==> config.mk <==
export PLATFORM = ihp-sg13g2
export DESIGN_NAME = time_keeper
export DESIGN_NICKNAME = d
export VERILOG_FILES = /design/src/rtl/tk_pkg.sv /design/src/rtl/bcd2_counter.sv /design/src/rtl/time_keeper.sv
export SDC_FILE = /design/constraint.sdc
export NUM_CORES = 1
export LEC_CHECK = 0
export BUFFER_PORTS_ARGS = -buffer_cell sg13g2_buf_4
export CAP_MARGIN = 20
export CORE_MARGIN = 22
export CORE_UTILIZATION = 35
export CTS_CLUSTER_DIAMETER = 60
export DETAILED_ROUTE_END_ITERATION = 16
export GPL_ROUTABILITY_DRIVEN = 0
export SLEW_MARGIN = 20
export SYNTH_ARGS = -nofsm -noshare
export SYNTH_HDL_FRONTEND = slang
export SYNTH_SLANG_ARGS = --single-unit
==> constraint.sdc <==
create_clock -name clk -period 2.1 [get_ports clk]
set_input_delay 0.525 -clock clk [delete_from_list [all_inputs] [get_ports clk]]
set_output_delay 0.525 -clock clk [all_outputs]
set_load 0.005 [all_outputs]
==> src/rtl/tk_pkg.sv <==
// Shared types and constants for the time keeper: BCD field types,
// power-on date/time, weekday encoding and month lengths.
package tk_pkg;

    typedef logic [3:0]  bcd_digit_t;
    typedef logic [7:0]  bcd_pair_t;
    typedef logic [15:0] bcd_year_t;
    typedef logic [3:0]  weekday_t;

    // Weekday encoding, Monday first
    localparam weekday_t WEEK_MON = 4'd1;
    localparam weekday_t WEEK_SAT = 4'd6;
    localparam weekday_t WEEK_SUN = 4'd7;

    // Date/time forced while reset is asserted
    localparam bcd_year_t RESET_YEAR   = 16'h2000;
    localparam bcd_pair_t RESET_MONTH  = 8'h01;
    localparam bcd_pair_t RESET_DAY    = 8'h01;
    localparam bcd_pair_t RESET_HOUR   = 8'h00;
    localparam bcd_pair_t RESET_MINUTE = 8'h00;
    localparam bcd_pair_t RESET_SEC    = 8'h00;
    localparam weekday_t  RESET_WEEK   = WEEK_SAT;

    // Field limits in BCD
    localparam bcd_pair_t MAX_SEC    = 8'h59;
    localparam bcd_pair_t MAX_MINUTE = 8'h59;
    localparam bcd_pair_t MAX_HOUR   = 8'h23;
    localparam bcd_pair_t MAX_MONTH  = 8'h12;

    // Month lengths in BCD
    localparam bcd_pair_t LEN_LONG     = 8'h31;
    localparam bcd_pair_t LEN_SHORT    = 8'h30;
    localparam bcd_pair_t LEN_FEB      = 8'h28;
    localparam bcd_pair_t LEN_FEB_LEAP = 8'h29;

    // Number of days in a (valid BCD) month
    function automatic bcd_pair_t month_length(input bcd_pair_t month, input logic leap);
        case (month)
            8'h04, 8'h06, 8'h09, 8'h11: month_length = LEN_SHORT;
            8'h02:                      month_length = leap ? LEN_FEB_LEAP : LEN_FEB;
            default:                    month_length = LEN_LONG;
        endcase
    endfunction

    // True when both digits of a pair are decimal
    function automatic logic bcd_pair_valid(input bcd_pair_t value);
        bcd_pair_valid = (value[7:4] <= 4'd9) && (value[3:0] <= 4'd9);
    endfunction

    // Digit-wise BCD increment of a pair; units 9 rolls into tens
    function automatic bcd_pair_t bcd_pair_inc(input bcd_pair_t value);
        if (value[3:0] == 4'd9) begin
            bcd_pair_inc = {value[7:4] + 4'd1, 4'd0};
        end else begin
            bcd_pair_inc = {value[7:4], value[3:0] + 4'd1};
        end
    endfunction

endpackage

==> src/rtl/bcd2_counter.sv <==
// Two-digit BCD counter with synchronous clear, parallel load, increment
// enable and a run-time maximum; wraps to MIN_VALUE and flags a carry.
module bcd2_counter
    import tk_pkg::*;
#(
    parameter bcd_pair_t RESET_VALUE = 8'h00,
    parameter bcd_pair_t MIN_VALUE   = 8'h00
) (
    input  logic      clk,
    input  logic      rst_n,
    input  logic      clear,
    input  logic      load,
    input  bcd_pair_t load_value,
    input  logic      inc,
    input  bcd_pair_t max_value,
    output bcd_pair_t value,
    output logic      carry
);

    logic at_max;

    // Treat anything at or beyond the limit as the wrap point so a stray
    // value can never count upward forever
    assign at_max = (value >= max_value);
    assign carry  = inc & at_max & ~clear & ~load;

    // Counter register: clear beats load, load beats increment
    always_ff @(posedge clk or negedge rst_n) begin
        if (!rst_n) begin
            value <= RESET_VALUE;
        end else if (clear) begin
            value <= MIN_VALUE;
        end else if (load) begin
            value <= load_value;
        end else if (inc) begin
            value <= at_max ? MIN_VALUE : bcd_pair_inc(value);
        end
    end

endmodule

==> src/rtl/time_keeper.sv <==
// Calendar clock in BCD: prescaler, sec/min/hour/day/month counters,
// local year counter and weekday. Define TIME_KEEPER_LEAP_EN to give
// February 29 days in Gregorian leap years; otherwise it is always 28.
module time_keeper
    import tk_pkg::*;
#(
    parameter int CLK_HZ = 100000000
) (
    input  logic        clk,
    input  logic        rst_n,
    input  logic        load,
    input  logic [15:0] set_year,
    input  logic [7:0]  set_month,
    input  logic [7:0]  set_day,
    input  logic [7:0]  set_hour,
    input  logic [7:0]  set_minute,
    input  logic [7:0]  set_sec,
    input  logic [3:0]  set_week,
    output logic [15:0] year,
    output logic [7:0]  month,
    output logic [7:0]  day,
    output logic [7:0]  hour,
    output logic [7:0]  minute,
    output logic [7:0]  sec,
    output logic [3:0]  week,
    output logic        sec_pulse
);

    localparam int PRESC_W = $clog2(CLK_HZ);
    localparam logic [PRESC_W-1:0] PRESC_LAST = PRESC_W'(CLK_HZ - 1);

    logic [PRESC_W-1:0] prescaler;
    logic               wrap;
    logic               tick;
    logic               sec_carry, minute_carry, hour_carry, day_carry, month_carry;
    logic               run_leap, set_leap;
    bcd_pair_t          day_max, set_len;
    bcd_year_t          san_year;
    bcd_pair_t          san_month, san_day, san_hour, san_minute, san_sec;
    weekday_t           san_week;

    // Pair divisible by 4: even tens need units 0/4/8, odd tens need 2/6
    function automatic logic pair_div4(input bcd_pair_t pair);
        if (pair[4]) begin
            pair_div4 = (pair[3:0] == 4'd2) || (pair[3:0] == 4'd6);
        end else begin
            pair_div4 = (pair[3:0] == 4'd0) || (pair[3:0] == 4'd4) || (pair[3:0] == 4'd8);
        end
    endfunction

    // Gregorian rule on BCD digits; a century year defers to its upper pair
    function automatic logic is_leap(input bcd_year_t y);
        is_leap = (y[7:0] != 8'h00) ? pair_div4(y[7:0]) : pair_div4(y[15:8]);
    endfunction

    // Four-digit BCD increment; 9999 rolls to 0000
    function automatic bcd_year_t year_inc(input bcd_year_t y);
        bcd_year_t result;
        logic      carry_in;
        result   = y;
        carry_in = 1'b1;
        for (int i = 0; i < 4; i++) begin
            if (carry_in) begin
                if (result[4*i +: 4] == 4'd9) begin
                    result[4*i +: 4] = 4'd0;
                end else begin
                    result[4*i +: 4] = result[4*i +: 4] + 4'd1;
                    carry_in         = 1'b0;
                end
            end
        end
        year_inc = result;
    endfunction

    assign wrap = (prescaler == PRESC_LAST);
    assign tick = wrap & ~load;

`ifdef TIME_KEEPER_LEAP_EN
    assign run_leap = is_leap(year);
    assign set_leap = is_leap(san_year);
`else
    assign run_leap = 1'b0;
    assign set_leap = 1'b0;
`endif

    assign day_max = month_length(month, run_leap);
    assign set_len = month_length(san_month, set_leap);

    // Year sanitizing: any non-decimal digit becomes 0
    always_comb begin
        san_year = set_year;
        for (int i = 0; i < 4; i++) begin
            if (set_year[4*i +: 4] > 4'd9) begin
                san_year[4*i +: 4] = 4'd0;
            end
        end
    end

    // Month sanitizing feeds the month-length lookup used to clamp the day
    always_comb begin
        san_month = set_month;
        if (!bcd_pair_valid(set_month) || (set_month == 8'h00) || (set_month > MAX_MONTH)) begin
            san_month = 8'h01;
        end
    end

    // Remaining fields: out-of-range time goes to 00, day is clamped, week to Monday
    always_comb begin
        san_sec    = (bcd_pair_valid(set_sec) && (set_sec <= MAX_SEC)) ? set_sec : 8'h00;
        san_minute = (bcd_pair_valid(set_minute) && (set_minute <= MAX_MINUTE)) ? set_minute : 8'h00;
        san_hour   = (bcd_pair_valid(set_hour) && (set_hour <= MAX_HOUR)) ? set_hour : 8'h00;
        san_week   = ((set_week == 4'd0) || (set_week > WEEK_SUN)) ? WEEK_MON : set_week;
        san_day    = set_day;
        if (!bcd_pair_valid(set_day) || (set_day == 8'h00)) begin
            san_day = 8'h01;
        end else if (set_day > set_len) begin
            san_day = set_len;
        end
    end

    // Prescaler: held at zero while loading, wraps after CLK_HZ cycles
    always_ff @(posedge clk or negedge rst_n) begin
        if (!rst_n) begin
            prescaler <= '0;
        end else if (load || wrap) begin
            prescaler <= '0;
        end else begin
            prescaler <= prescaler + 1'b1;
        end
    end

    // Seconds strobe registered on the same edge that advances the time
    always_ff @(posedge clk or negedge rst_n) begin
        if (!rst_n) begin
            sec_pulse <= 1'b0;
        end else begin
            sec_pulse <= tick;
        end
    end

    bcd2_counter #(.RESET_VALUE(RESET_SEC), .MIN_VALUE(8'h00)) u_sec (
        .clk(clk), .rst_n(rst_n), .clear(1'b0), .load(load), .load_value(san_sec),
        .inc(tick), .max_value(MAX_SEC), .value(sec), .carry(sec_carry)
    );

    bcd2_counter #(.RESET_VALUE(RESET_MINUTE), .MIN_VALUE(8'h00)) u_minute (
        .clk(clk), .rst_n(rst_n), .clear(1'b0), .load(load), .load_value(san_minute),
        .inc(sec_carry), .max_value(MAX_MINUTE), .value(minute), .carry(minute_carry)
    );

    bcd2_counter #(.RESET_VALUE(RESET_HOUR), .MIN_VALUE(8'h00)) u_hour (
        .clk(clk), .rst_n(rst_n), .clear(1'b0), .load(load), .load_value(san_hour),
        .inc(minute_carry), .max_value(MAX_HOUR), .value(hour), .carry(hour_carry)
    );

    bcd2_counter #(.RESET_VALUE(RESET_DAY), .MIN_VALUE(8'h01)) u_day (
        .clk(clk), .rst_n(rst_n), .clear(1'b0), .load(load), .load_value(san_day),
        .inc(hour_carry), .max_value(day_max), .value(day), .carry(day_carry)
    );

    bcd2_counter #(.RESET_VALUE(RESET_MONTH), .MIN_VALUE(8'h01)) u_month (
        .clk(clk), .rst_n(rst_n), .clear(1'b0), .load(load), .load_value(san_month),
        .inc(day_carry), .max_value(MAX_MONTH), .value(month), .carry(month_carry)
    );

    // Year register, advanced by the December rollover
    always_ff @(posedge clk or negedge rst_n) begin
        if (!rst_n) begin
            year <= RESET_YEAR;
        end else if (load) begin
            year <= san_year;
        end else if (month_carry) begin
            year <= year_inc(year);
        end
    end

    // Weekday advances at midnight, Sunday wraps to Monday
    always_ff @(posedge clk or negedge rst_n) begin
        if (!rst_n) begin
            week <= RESET_WEEK;
        end else if (load) begin
            week <= san_week;
        end else if (hour_carry) begin
            week <= (week == WEEK_SUN) ? WEEK_MON : week + 4'd1;
        end
    end

endmodule

==> Word-level counts from Yosys, hierarchy flattened <==
Index checks and enable logic that the tools add are counted.
{ "word_totals": {"register_bits": 88, "inputBits": 63, "out_inout_bits": 61, "elab_cells": 190} }
{ "op_classes": {"add_sub_neg": 16, "magnitude_cmp": 25, "n_eq_ne": 21, "muxes": 57, "bitwise": 12, "n_reduce_logical": 42} }
{ "ops": {"columns": ["operator", "n"], "rows": [
  ["$mux W8", 26],
  ["$add A4 B1 Y4 const B", 15],
  ["$mux W4", 15],
  ["$le A4 B4 Y1 const B", 10],
  ["$eq A4 B4 Y1 const B", 9],
  ["$eq A8 B3 Y1 const B", 4],
  ["$mux W16", 2],
  ["$add A27 B1 Y27 const B", 1],
  ["$eq A27 B27 Y1 const B", 1],
  ["$mux W27", 1],
  ["$pmux W5 S2", 2],
  ["$reduce_bool A2 Y1", 9],
  ["$eq A8 B2 Y1 const B", 2],
  ["$eq A8 B4 Y1 const B", 2],
  ["$eq A8 B5 Y1 const B", 2],
  ["$ge A8 B7 Y1 const B", 2],
  ["$gt A4 B4 Y1 const B", 4],
  ["$le A8 B7 Y1 const B", 2],
  ["$logic_not A8 Y1", 2],
  ["$reduce_and A2 Y1", 8],
  ["$reduce_bool A3 Y1", 5],
  ["$and A1 B1 Y1", 11],
  ["$mux W1", 11],
  ["$ge A8 B5 Y1 const B", 1],
  ["13 further kinds", 26]
]} }

==> Longest topological paths before layout <==
Gate-level depths: netlist (run 1).
{ "depth": {"depth_word": 23, "ltp_mapped": 11, "ltp_nobuf": 7} }

==> Modules after synthesis <==
From an unflattened synthesis (run 1), not the netlist that was laid out.
{ "unflattened": {"cells_unflattened": 961, "hier_area_um2": 12728.8} }
{ "by_module_without_submodules": {"columns": ["module", "n_inst", "cells_per_inst", "area_each_um2", "seq_area_each_um2"], "rows": [
  ["time_keeper", 1, 429, 6186.9, 2351.5],
  ["bcd2_counter (u_hour ...)", 3, 102, 1273.5, 391.9],
  ["bcd2_counter (u_day ...)", 2, 113, 1360.7, 391.9]
]} }

==> Least setup slack after synthesis (run 1) <==
OpenSTA, ideal clock, no wires.
{ "synth_path": {"path_type": "input-to-reg", "startpoint": "input port load", "endpoint": "register u_month.value[3]", "setup_time_ns": 0.122, "t_arrival_ns": 1.546, "required_ns": 1.978, "path_slack_ns": 0.431, "path_stages": 9, "cell_sequence": "nor4_1 nand2_1 o21ai_1 and2_1 buf_1 or3_1 buf_2 buf_4 mux2_1"} }
{ "synth_between": {"elab_chain_len": 11, "elab_cells_between_ends": 12} }
{ "synth_lines": {"columns": ["item", "line", "text"], "rows": [
  ["from (decl)", "time_keeper.sv:11", "input logic load,"],
  ["$not A1 Y1", "bcd2_counter.sv:25, time_keeper.sv:76", null],
  ["$and A1 B1 Y1", "time_keeper.sv:76", "assign tick = wrap & ~load;"],
  ["$and A1 B1 Y1 (8 in a row)", "bcd2_counter.sv:25", "assign carry = inc & at_max & ~clear & ~load;"],
  ["$reduce_bool A2 Y1 (no line)", null, null],
  ["to (signal assigned)", "bcd2_counter.sv:34", "value <= load_value;"],
  ["to (signal assigned)", "bcd2_counter.sv:36", "value <= at_max ? MIN_VALUE : bcd_pair_inc(value);"],
  ["to (decl)", "bcd2_counter.sv:16", "output bcd_pair_t value,"]
]} }
Several ways; a longest one is shown, not always the timed one.
A chain may end at the register's enable or synchronous reset.

==> Final worst setup path (run 1) <==
{ "layout_path": {"startpoint": "register prescaler[14]", "endpoint": "register u_month.value[1]"} }
{ "layout_between": {"elab_chain_len": 11} }
{ "layout_lines": {"columns": ["item", "line", "text"], "rows": [
  ["from (decl)", "time_keeper.sv:32", "logic [PRESC_W-1:0] prescaler;"],
  ["from (signal assigned)", "time_keeper.sv:128", "prescaler <= prescaler + 1'b1;"],
  ["$eq A27 B27 Y1", "time_keeper.sv:75", "assign wrap = (prescaler == PRESC_LAST);"],
  ["$and A1 B1 Y1", "time_keeper.sv:76", null],
  ["$and A1 B1 Y1 (8 in a row)", "bcd2_counter.sv:25", null],
  ["$reduce_bool A2 Y1 (no line)", null, null]
]} }
Every way passes these cells.

==> results of run 1 <==
worst paths after layout:
path / start / endpoint / slack (ps) / depth (start not counted)
min reg2reg: prescaler[0]$_DFF_PN0_ / prescaler[0]$_DFF_PN0_ / 290 / 1
min in group asynchronous: rst_n / prescaler[17]$_DFF_PN0_ / 430 / 1
min: prescaler[0]$_DFF_PN0_ / prescaler[0]$_DFF_PN0_ / 290 / 1
max: prescaler[14]$_DFF_PN0_ / u_month.value[1]$_DFFE_PN0P_ / 290 / 8
max in group asynchronous: rst_n / u_day.value[3]$_DFFE_PN0P_ / 1120 / 3
max reg2reg: prescaler[14]$_DFF_PN0_ / u_month.value[1]$_DFFE_PN0P_ / 290 / 8
stage by stage:
step	power, uW	instances	area [sq um]	setup slack, ps	hold WS, ps
after floorplan	3080	664	9220	431	260
after global placement	3670	778	10900	321	275
after detailed placement	3680	778	10900	280	286
after CTS	5300	796	11600	305	294
after global routing	5490	796	11600	169	314
final	5250	796	11600	287	291
cell type report:
type,count,area [sq um]
Clock buffer,17,749
Clock inverter,1,5.44
Fill cell,1587,14000
Inverter,39,212
Multi-Input combinational cell,491,4720
Sequential cell,79,3870
Tie cell,9,65.3
Timing Repair Buffer,160,1990
cells by family after synthesis:
logic type      share of synthesized area (%)
simple gates                             29.5
compound gates                           15.6
buf+inv                                  6.24
flops                                    42.2
xor+xnor                                 4.59
mux                                      1.78
other cells                            0.0792
worst max-delay path, stage by stage, from the launching register on:
cell and delay [ps]:
sg13g2_dfrbpq_1 210, sg13g2_nand4_1 170, sg13g2_nor4_1 280, sg13g2_and4_1 290, sg13g2_a21oi_1 130, sg13g2_or3_1 230, sg13g2_buf_1 180, sg13g2_o21ai_1 130
sg13g2_o21ai_1 60
layout by cell type, fill, tap and decap left out, drive strengths merged, types with 27 or more instances in the layout:
cell type / instances
buf: 177
nor2: 79
inv: 40
o21ai: 76
a22oi: 31
dfrbpq: 79
nand2: 52
nand3: 27
nor3: 27
a21oi: 37
routing by layer:
layer   global-route usage [%]  vias up  wire [um]
Metal2                    17.6     2165      11700
Metal4                       0        2        367
Metal1                       -     2599          -
Metal3                    10.2       71       9030
Metal5                       0        -          5
report_power, final:
part           switching (uW)  internal (uW)  total [uW]
registers                 225           2370        2600
clock network             471           1140        1610
logic                     497            549        1050
total                    1190           4060        5250
flip-flops by register name, summed over array words and instances, names as in the netlist:
register and cells:
prescaler 27, sec_pulse 1, u_day.value 6, u_hour.value 6, u_minute.value 7, u_month.value 5
u_sec.value 7, week 4, year 16
==> results.cfg, run 1 <==
[status]
status = finished, violations left
violations = max-fanout violations

[layout]
final_core_utilization_pct = 45.3
finish.net_count = 860
layout-drive-gt1-share_pct = 17.0
diodes = 0
syn_to_final_growth_pct = 26.6

[clocking]
holdBufCountCts = 0
worstSkewPairLatency_ps = 300
h_tree_levels = 4
clk_transition_reported_paths_ps = 30
tritoncts = done
clock_net_sink_count = 79
post_cts_setup_bufs = 0
max-clock-path-buffers = 2
clockRootBuffer = sg13g2_buf_8
cts_resized = 0
num_cts_buffers = 17

[synthesis]
synth_top_area_cell = sg13g2_dfrbpq_1
synth_cells = 656
synth_top_cells_by_count = 79 x sg13g2_dfrbpq_1, 77 x sg13g2_nor2_1, 76 x sg13g2_o21ai_1, 52 x sg13g2_nand2_1, 41 x sg13g2_buf_1
yosys-top-cells-area = sg13g2_dfrbpq_1 42%, sg13g2_o21ai_1 7.5%, sg13g2_nor2_1 6.1%
yosysMostFrequentCell = sg13g2_dfrbpq_1
synth-warning-count = 1
netlist-cell-type-count = 32
synth-seq-area-share_pct = 42.2
synthesis.area_sq_mm = 0.00916
post-synth-top-area-fraction_pct = 42.2
postSynthAreaPerCell_sq_um = 14.0
yosys_register_bits = 79
synth-main-ff-cell = sg13g2_dfrbpq_1

[run]
number_of_max_cap_violations = 0

[power]
p_leak_uw = 0.938
peakVddDrop_mv = 7.70
powerDensity_mw_per_mm2 = 453

[setup_path]
critPathArrivalTime_ps = 1980
path_class = flip-flop to flip-flop
cp-start-kind = flip-flop
cp.required_ps = 2270
worst-path-max-fanout = 8
end_kind = flip-flop

[floorplan]
die_w_um = 206
coreArea_sq_mm = 0.0256
initial_core_util_pct = 35.8
floorplan.rows = 42
ioPinCount = 124
tapcell.inserted = 0
chipHeight_um = 206
die_area_sq_mm = 0.0424

[timing]
fmaxAchievable_mhz = 552
fanout_violations = 1
final_tns_setup_ps = 0
fin_crit_ps = 1810
worstMarginPinSlew_ps = 435
rsz_0062_raised_after_global_routing = no
min_period_over_period_pct = 86.3
max_slew_margin_pct = 82.6
report.final.slew_viol_count = 0
fin_worst_skew_ps = 9.04
setup_viol = 0
finalHoldViolCount = 0

[detailed_routing]
antenna_left = 0
postRouteWirelength_um = 21100
drt-pass1-iter-count = 4
post-route-drc-count = 0
routed_wire_length_per_instance_um = 26.5
route.vias.total = 4837
drtIter0Drc = 232
drt-vias-per-instance = 6.08

[grt]
gr-total-overflow = 0
grt_util_all_layers_pct = 6.73
antenna_violations_before_repair = 0
pin_count_of_the_biggest_net_entering_global_routing = 17
grt_first_pass_wirelength_um = 32800
grt_pass1_vias = 4899

[place]
port-buffer-count = 114
dp.final_hpwl_um = 17300

[worst_hold_path]
worst_hold_path_type = flip-flop to flip-flop
Power figures use the tool's default switching activity.
==> run 2: changes to the inputs <==
- CORE_UTILIZATION: 35 -> 55
- PLACE_DENSITY: not set -> 0.89
==> results.cfg, run 2 (same netlist as run 1, synthesis figures left out) <==
[detailed_routing]
routed_wire_length_per_instance_um = 26.4
routedLengthmetal2_um = 11500
postRouteWirelength_um = 20900
antenna_left = 0
post-route-drc-count = 0
route.vias.total = 5187
drt-pass1-iter-count = 5
drt-vias-per-instance = 6.54
metal3RoutedLength_um = 8430
drtIter0Drc = 339
wl_metal4_um = 1030

[layout]
syn_to_final_growth_pct = 22.5
diodes = 0
max_ffs_per_register = 27
final_core_utilization_pct = 70.0
layout.cells.most_common_list = 115 x sg13g2_buf_4, 79 x sg13g2_dfrbpq_1, 77 x sg13g2_nor2_1
layout.cells.most_common = sg13g2_buf_4
layout-drive-gt1-share_pct = 17.0
finish.net_count = 857
largest_register = prescaler
largestRegisters = prescaler: 27 flops, year: 16 flops

[timing]
worstMarginPinSlew_ps = 504
fanout_violations = 1
fmaxAchievable_mhz = 536
report.final.slew_viol_count = 0
fin_worst_skew_ps = 7.39
postLayoutSetupSlackWorst_ps = 234
rsz_0062_raised_after_global_routing = no
fin_crit_ps = 1870
finalHoldViolCount = 0
min_period_over_period_pct = 88.9
max_slew_margin_pct = 79.9
setup_viol = 0
final_tns_setup_ps = 0

[place]
dp.final_hpwl_um = 17100
worst_slack_after_detailed_placement_ps = 225
port-buffer-count = 114

[power]
p_leak_uw = 0.377
p_switching_uw = 1110
power.share.combinational_pct = 23.1
peakVddDrop_mv = 3.66
intPower_uw = 3490
powerDensity_mw_per_mm2 = 410
pwr-share-seq_pct = 56.3
switching_share_pct = 24.1
clkPwrFrac_pct = 20.6

[setup_path]
critPathArrivalTime_ps = 2070
cp-start-kind = flip-flop
r2r-end = u_month.value[4]$_DFFE_PN0P_
r2r_setup_slack_ps = 230
cp.required_ps = 2300
worst-path-max-fanout = 8
timing.rr.start = prescaler[14]$_DFF_PN0_
path_class = flip-flop to flip-flop
end_kind = flip-flop
timing.critical_path.from = prescaler[14]$_DFF_PN0_
ff_to_ff_path_depth = 8

[worst_hold_path]
holdCritStartpoint = prescaler[0]$_DFF_PN0_
hold_end = prescaler[0]$_DFF_PN0_
hold-path-cell-count = 1
worst_hold_path_type = flip-flop to flip-flop

[grt]
grt_pass1_vias = 5042
pin_count_of_the_biggest_net_entering_global_routing = 17
grt_util_all_layers_pct = 9.44
gr-total-overflow = 0
grt_first_pass_wirelength_um = 33200
antenna_violations_before_repair = 0

[clocking]
num_cts_buffers = 17
max-clock-path-buffers = 2
clockRootBuffer = sg13g2_buf_4
tritoncts = done
clock_net_sink_count = 79
h_tree_levels = 4
clk_transition_reported_paths_ps = 30
holdBufCountCts = 0
cts_resized = 0
post_cts_setup_bufs = 0
worstSkewPairLatency_ps = 340

[floorplan]
tapcell.inserted = 0
floorplan.rows = 33
die_area_sq_mm = 0.0300
die_w_um = 173
ioPinCount = 124
chipHeight_um = 173
coreArea_sq_mm = 0.0160
initial_core_util_pct = 57.1

[status]
status = finished, violations left
violations = max-fanout violations

[run]
number_of_max_cap_violations = 0
[run 2: changes by cell type in the layout (fill, tap and decap cells not counted), sizes merged]
cell | before | now
buf | 177 | 174
[run 2: worst max-delay path by stage]
| stage | to | slack, ps | cells past startpoint |
|---|---|---|---|
| floorplan | u_month.value[3]$_DFFE_PN0P_ | 430 | 9 |
| global placement | u_hour.value[1]$_DFFE_PN0P_ | 340 | 9 |
| detailed placement | u_hour.value[2]$_DFFE_PN0P_ | 230 | 9 |
| CTS | u_month.value[4]$_DFFE_PN0P_ | 250 | 8 |
| global route | u_month.value[4]$_DFFE_PN0P_ | 130 | 8 |
| finish | u_month.value[4]$_DFFE_PN0P_ | 230 | 8 |
[run 2: worst max-delay path, stage by stage, from the launching register on]
cell             delay [ps]
sg13g2_dfrbpq_1         210
sg13g2_nand4_1          170
sg13g2_nor4_1           240
sg13g2_and4_1           280
sg13g2_a21oi_1          130
sg13g2_or3_1            240
sg13g2_buf_1            200
sg13g2_o21ai_1          170
sg13g2_o21ai_1           80
[run 2: through the flow]
| step | hold WS [ps] | area, sq um | power (uW) | cells |
|---|---|---|---|---|
| 6_report | 286 | 11200 | 4600 | 793 |
| 5_1_grt | 299 | 11200 | 4800 | 793 |
| 4_1_cts | 285 | 11200 | 4620 | 793 |
| 3_5_place_dp | 276 | 10800 | 3670 | 775 |
| 3_3_place_gp | 273 | 10800 | 3610 | 775 |
| 2_1_floorplan | 260 | 9220 | 3080 | 664 |
[run 2: cell type report]
cell class | instances | area (sq um)
timing repair buffer | 157 | 1970
clock inverter | 1 | 5.44
clock buffer | 17 | 392
fill | 756 | 4820
tie | 9 | 65.3
multi-input combinational | 491 | 4720
inverter | 39 | 212
sequential | 79 | 3870
[run 2: power groups by stage]
stage	clock network [uW]	logic, uW	registers, uW
2_1_floorplan	0	547	2530
6_report	947	1060	2590
3_5_place_dp	0	1060	2610
3_3_place_gp	0	1020	2590
4_1_cts	964	1070	2590
5_1_grt	1010	1170	2620
[run 2: per-layer routing]
layer / vias to the layer above / part of all wire (%) / track usage [%]
Metal4: 2 / 4.9 / 0.389
Metal1: 2596 / - / -
Metal3: 203 / 40 / 13.4
Metal2: 2386 / 55 / 25.5
Metal5: - / 0.043 / 0
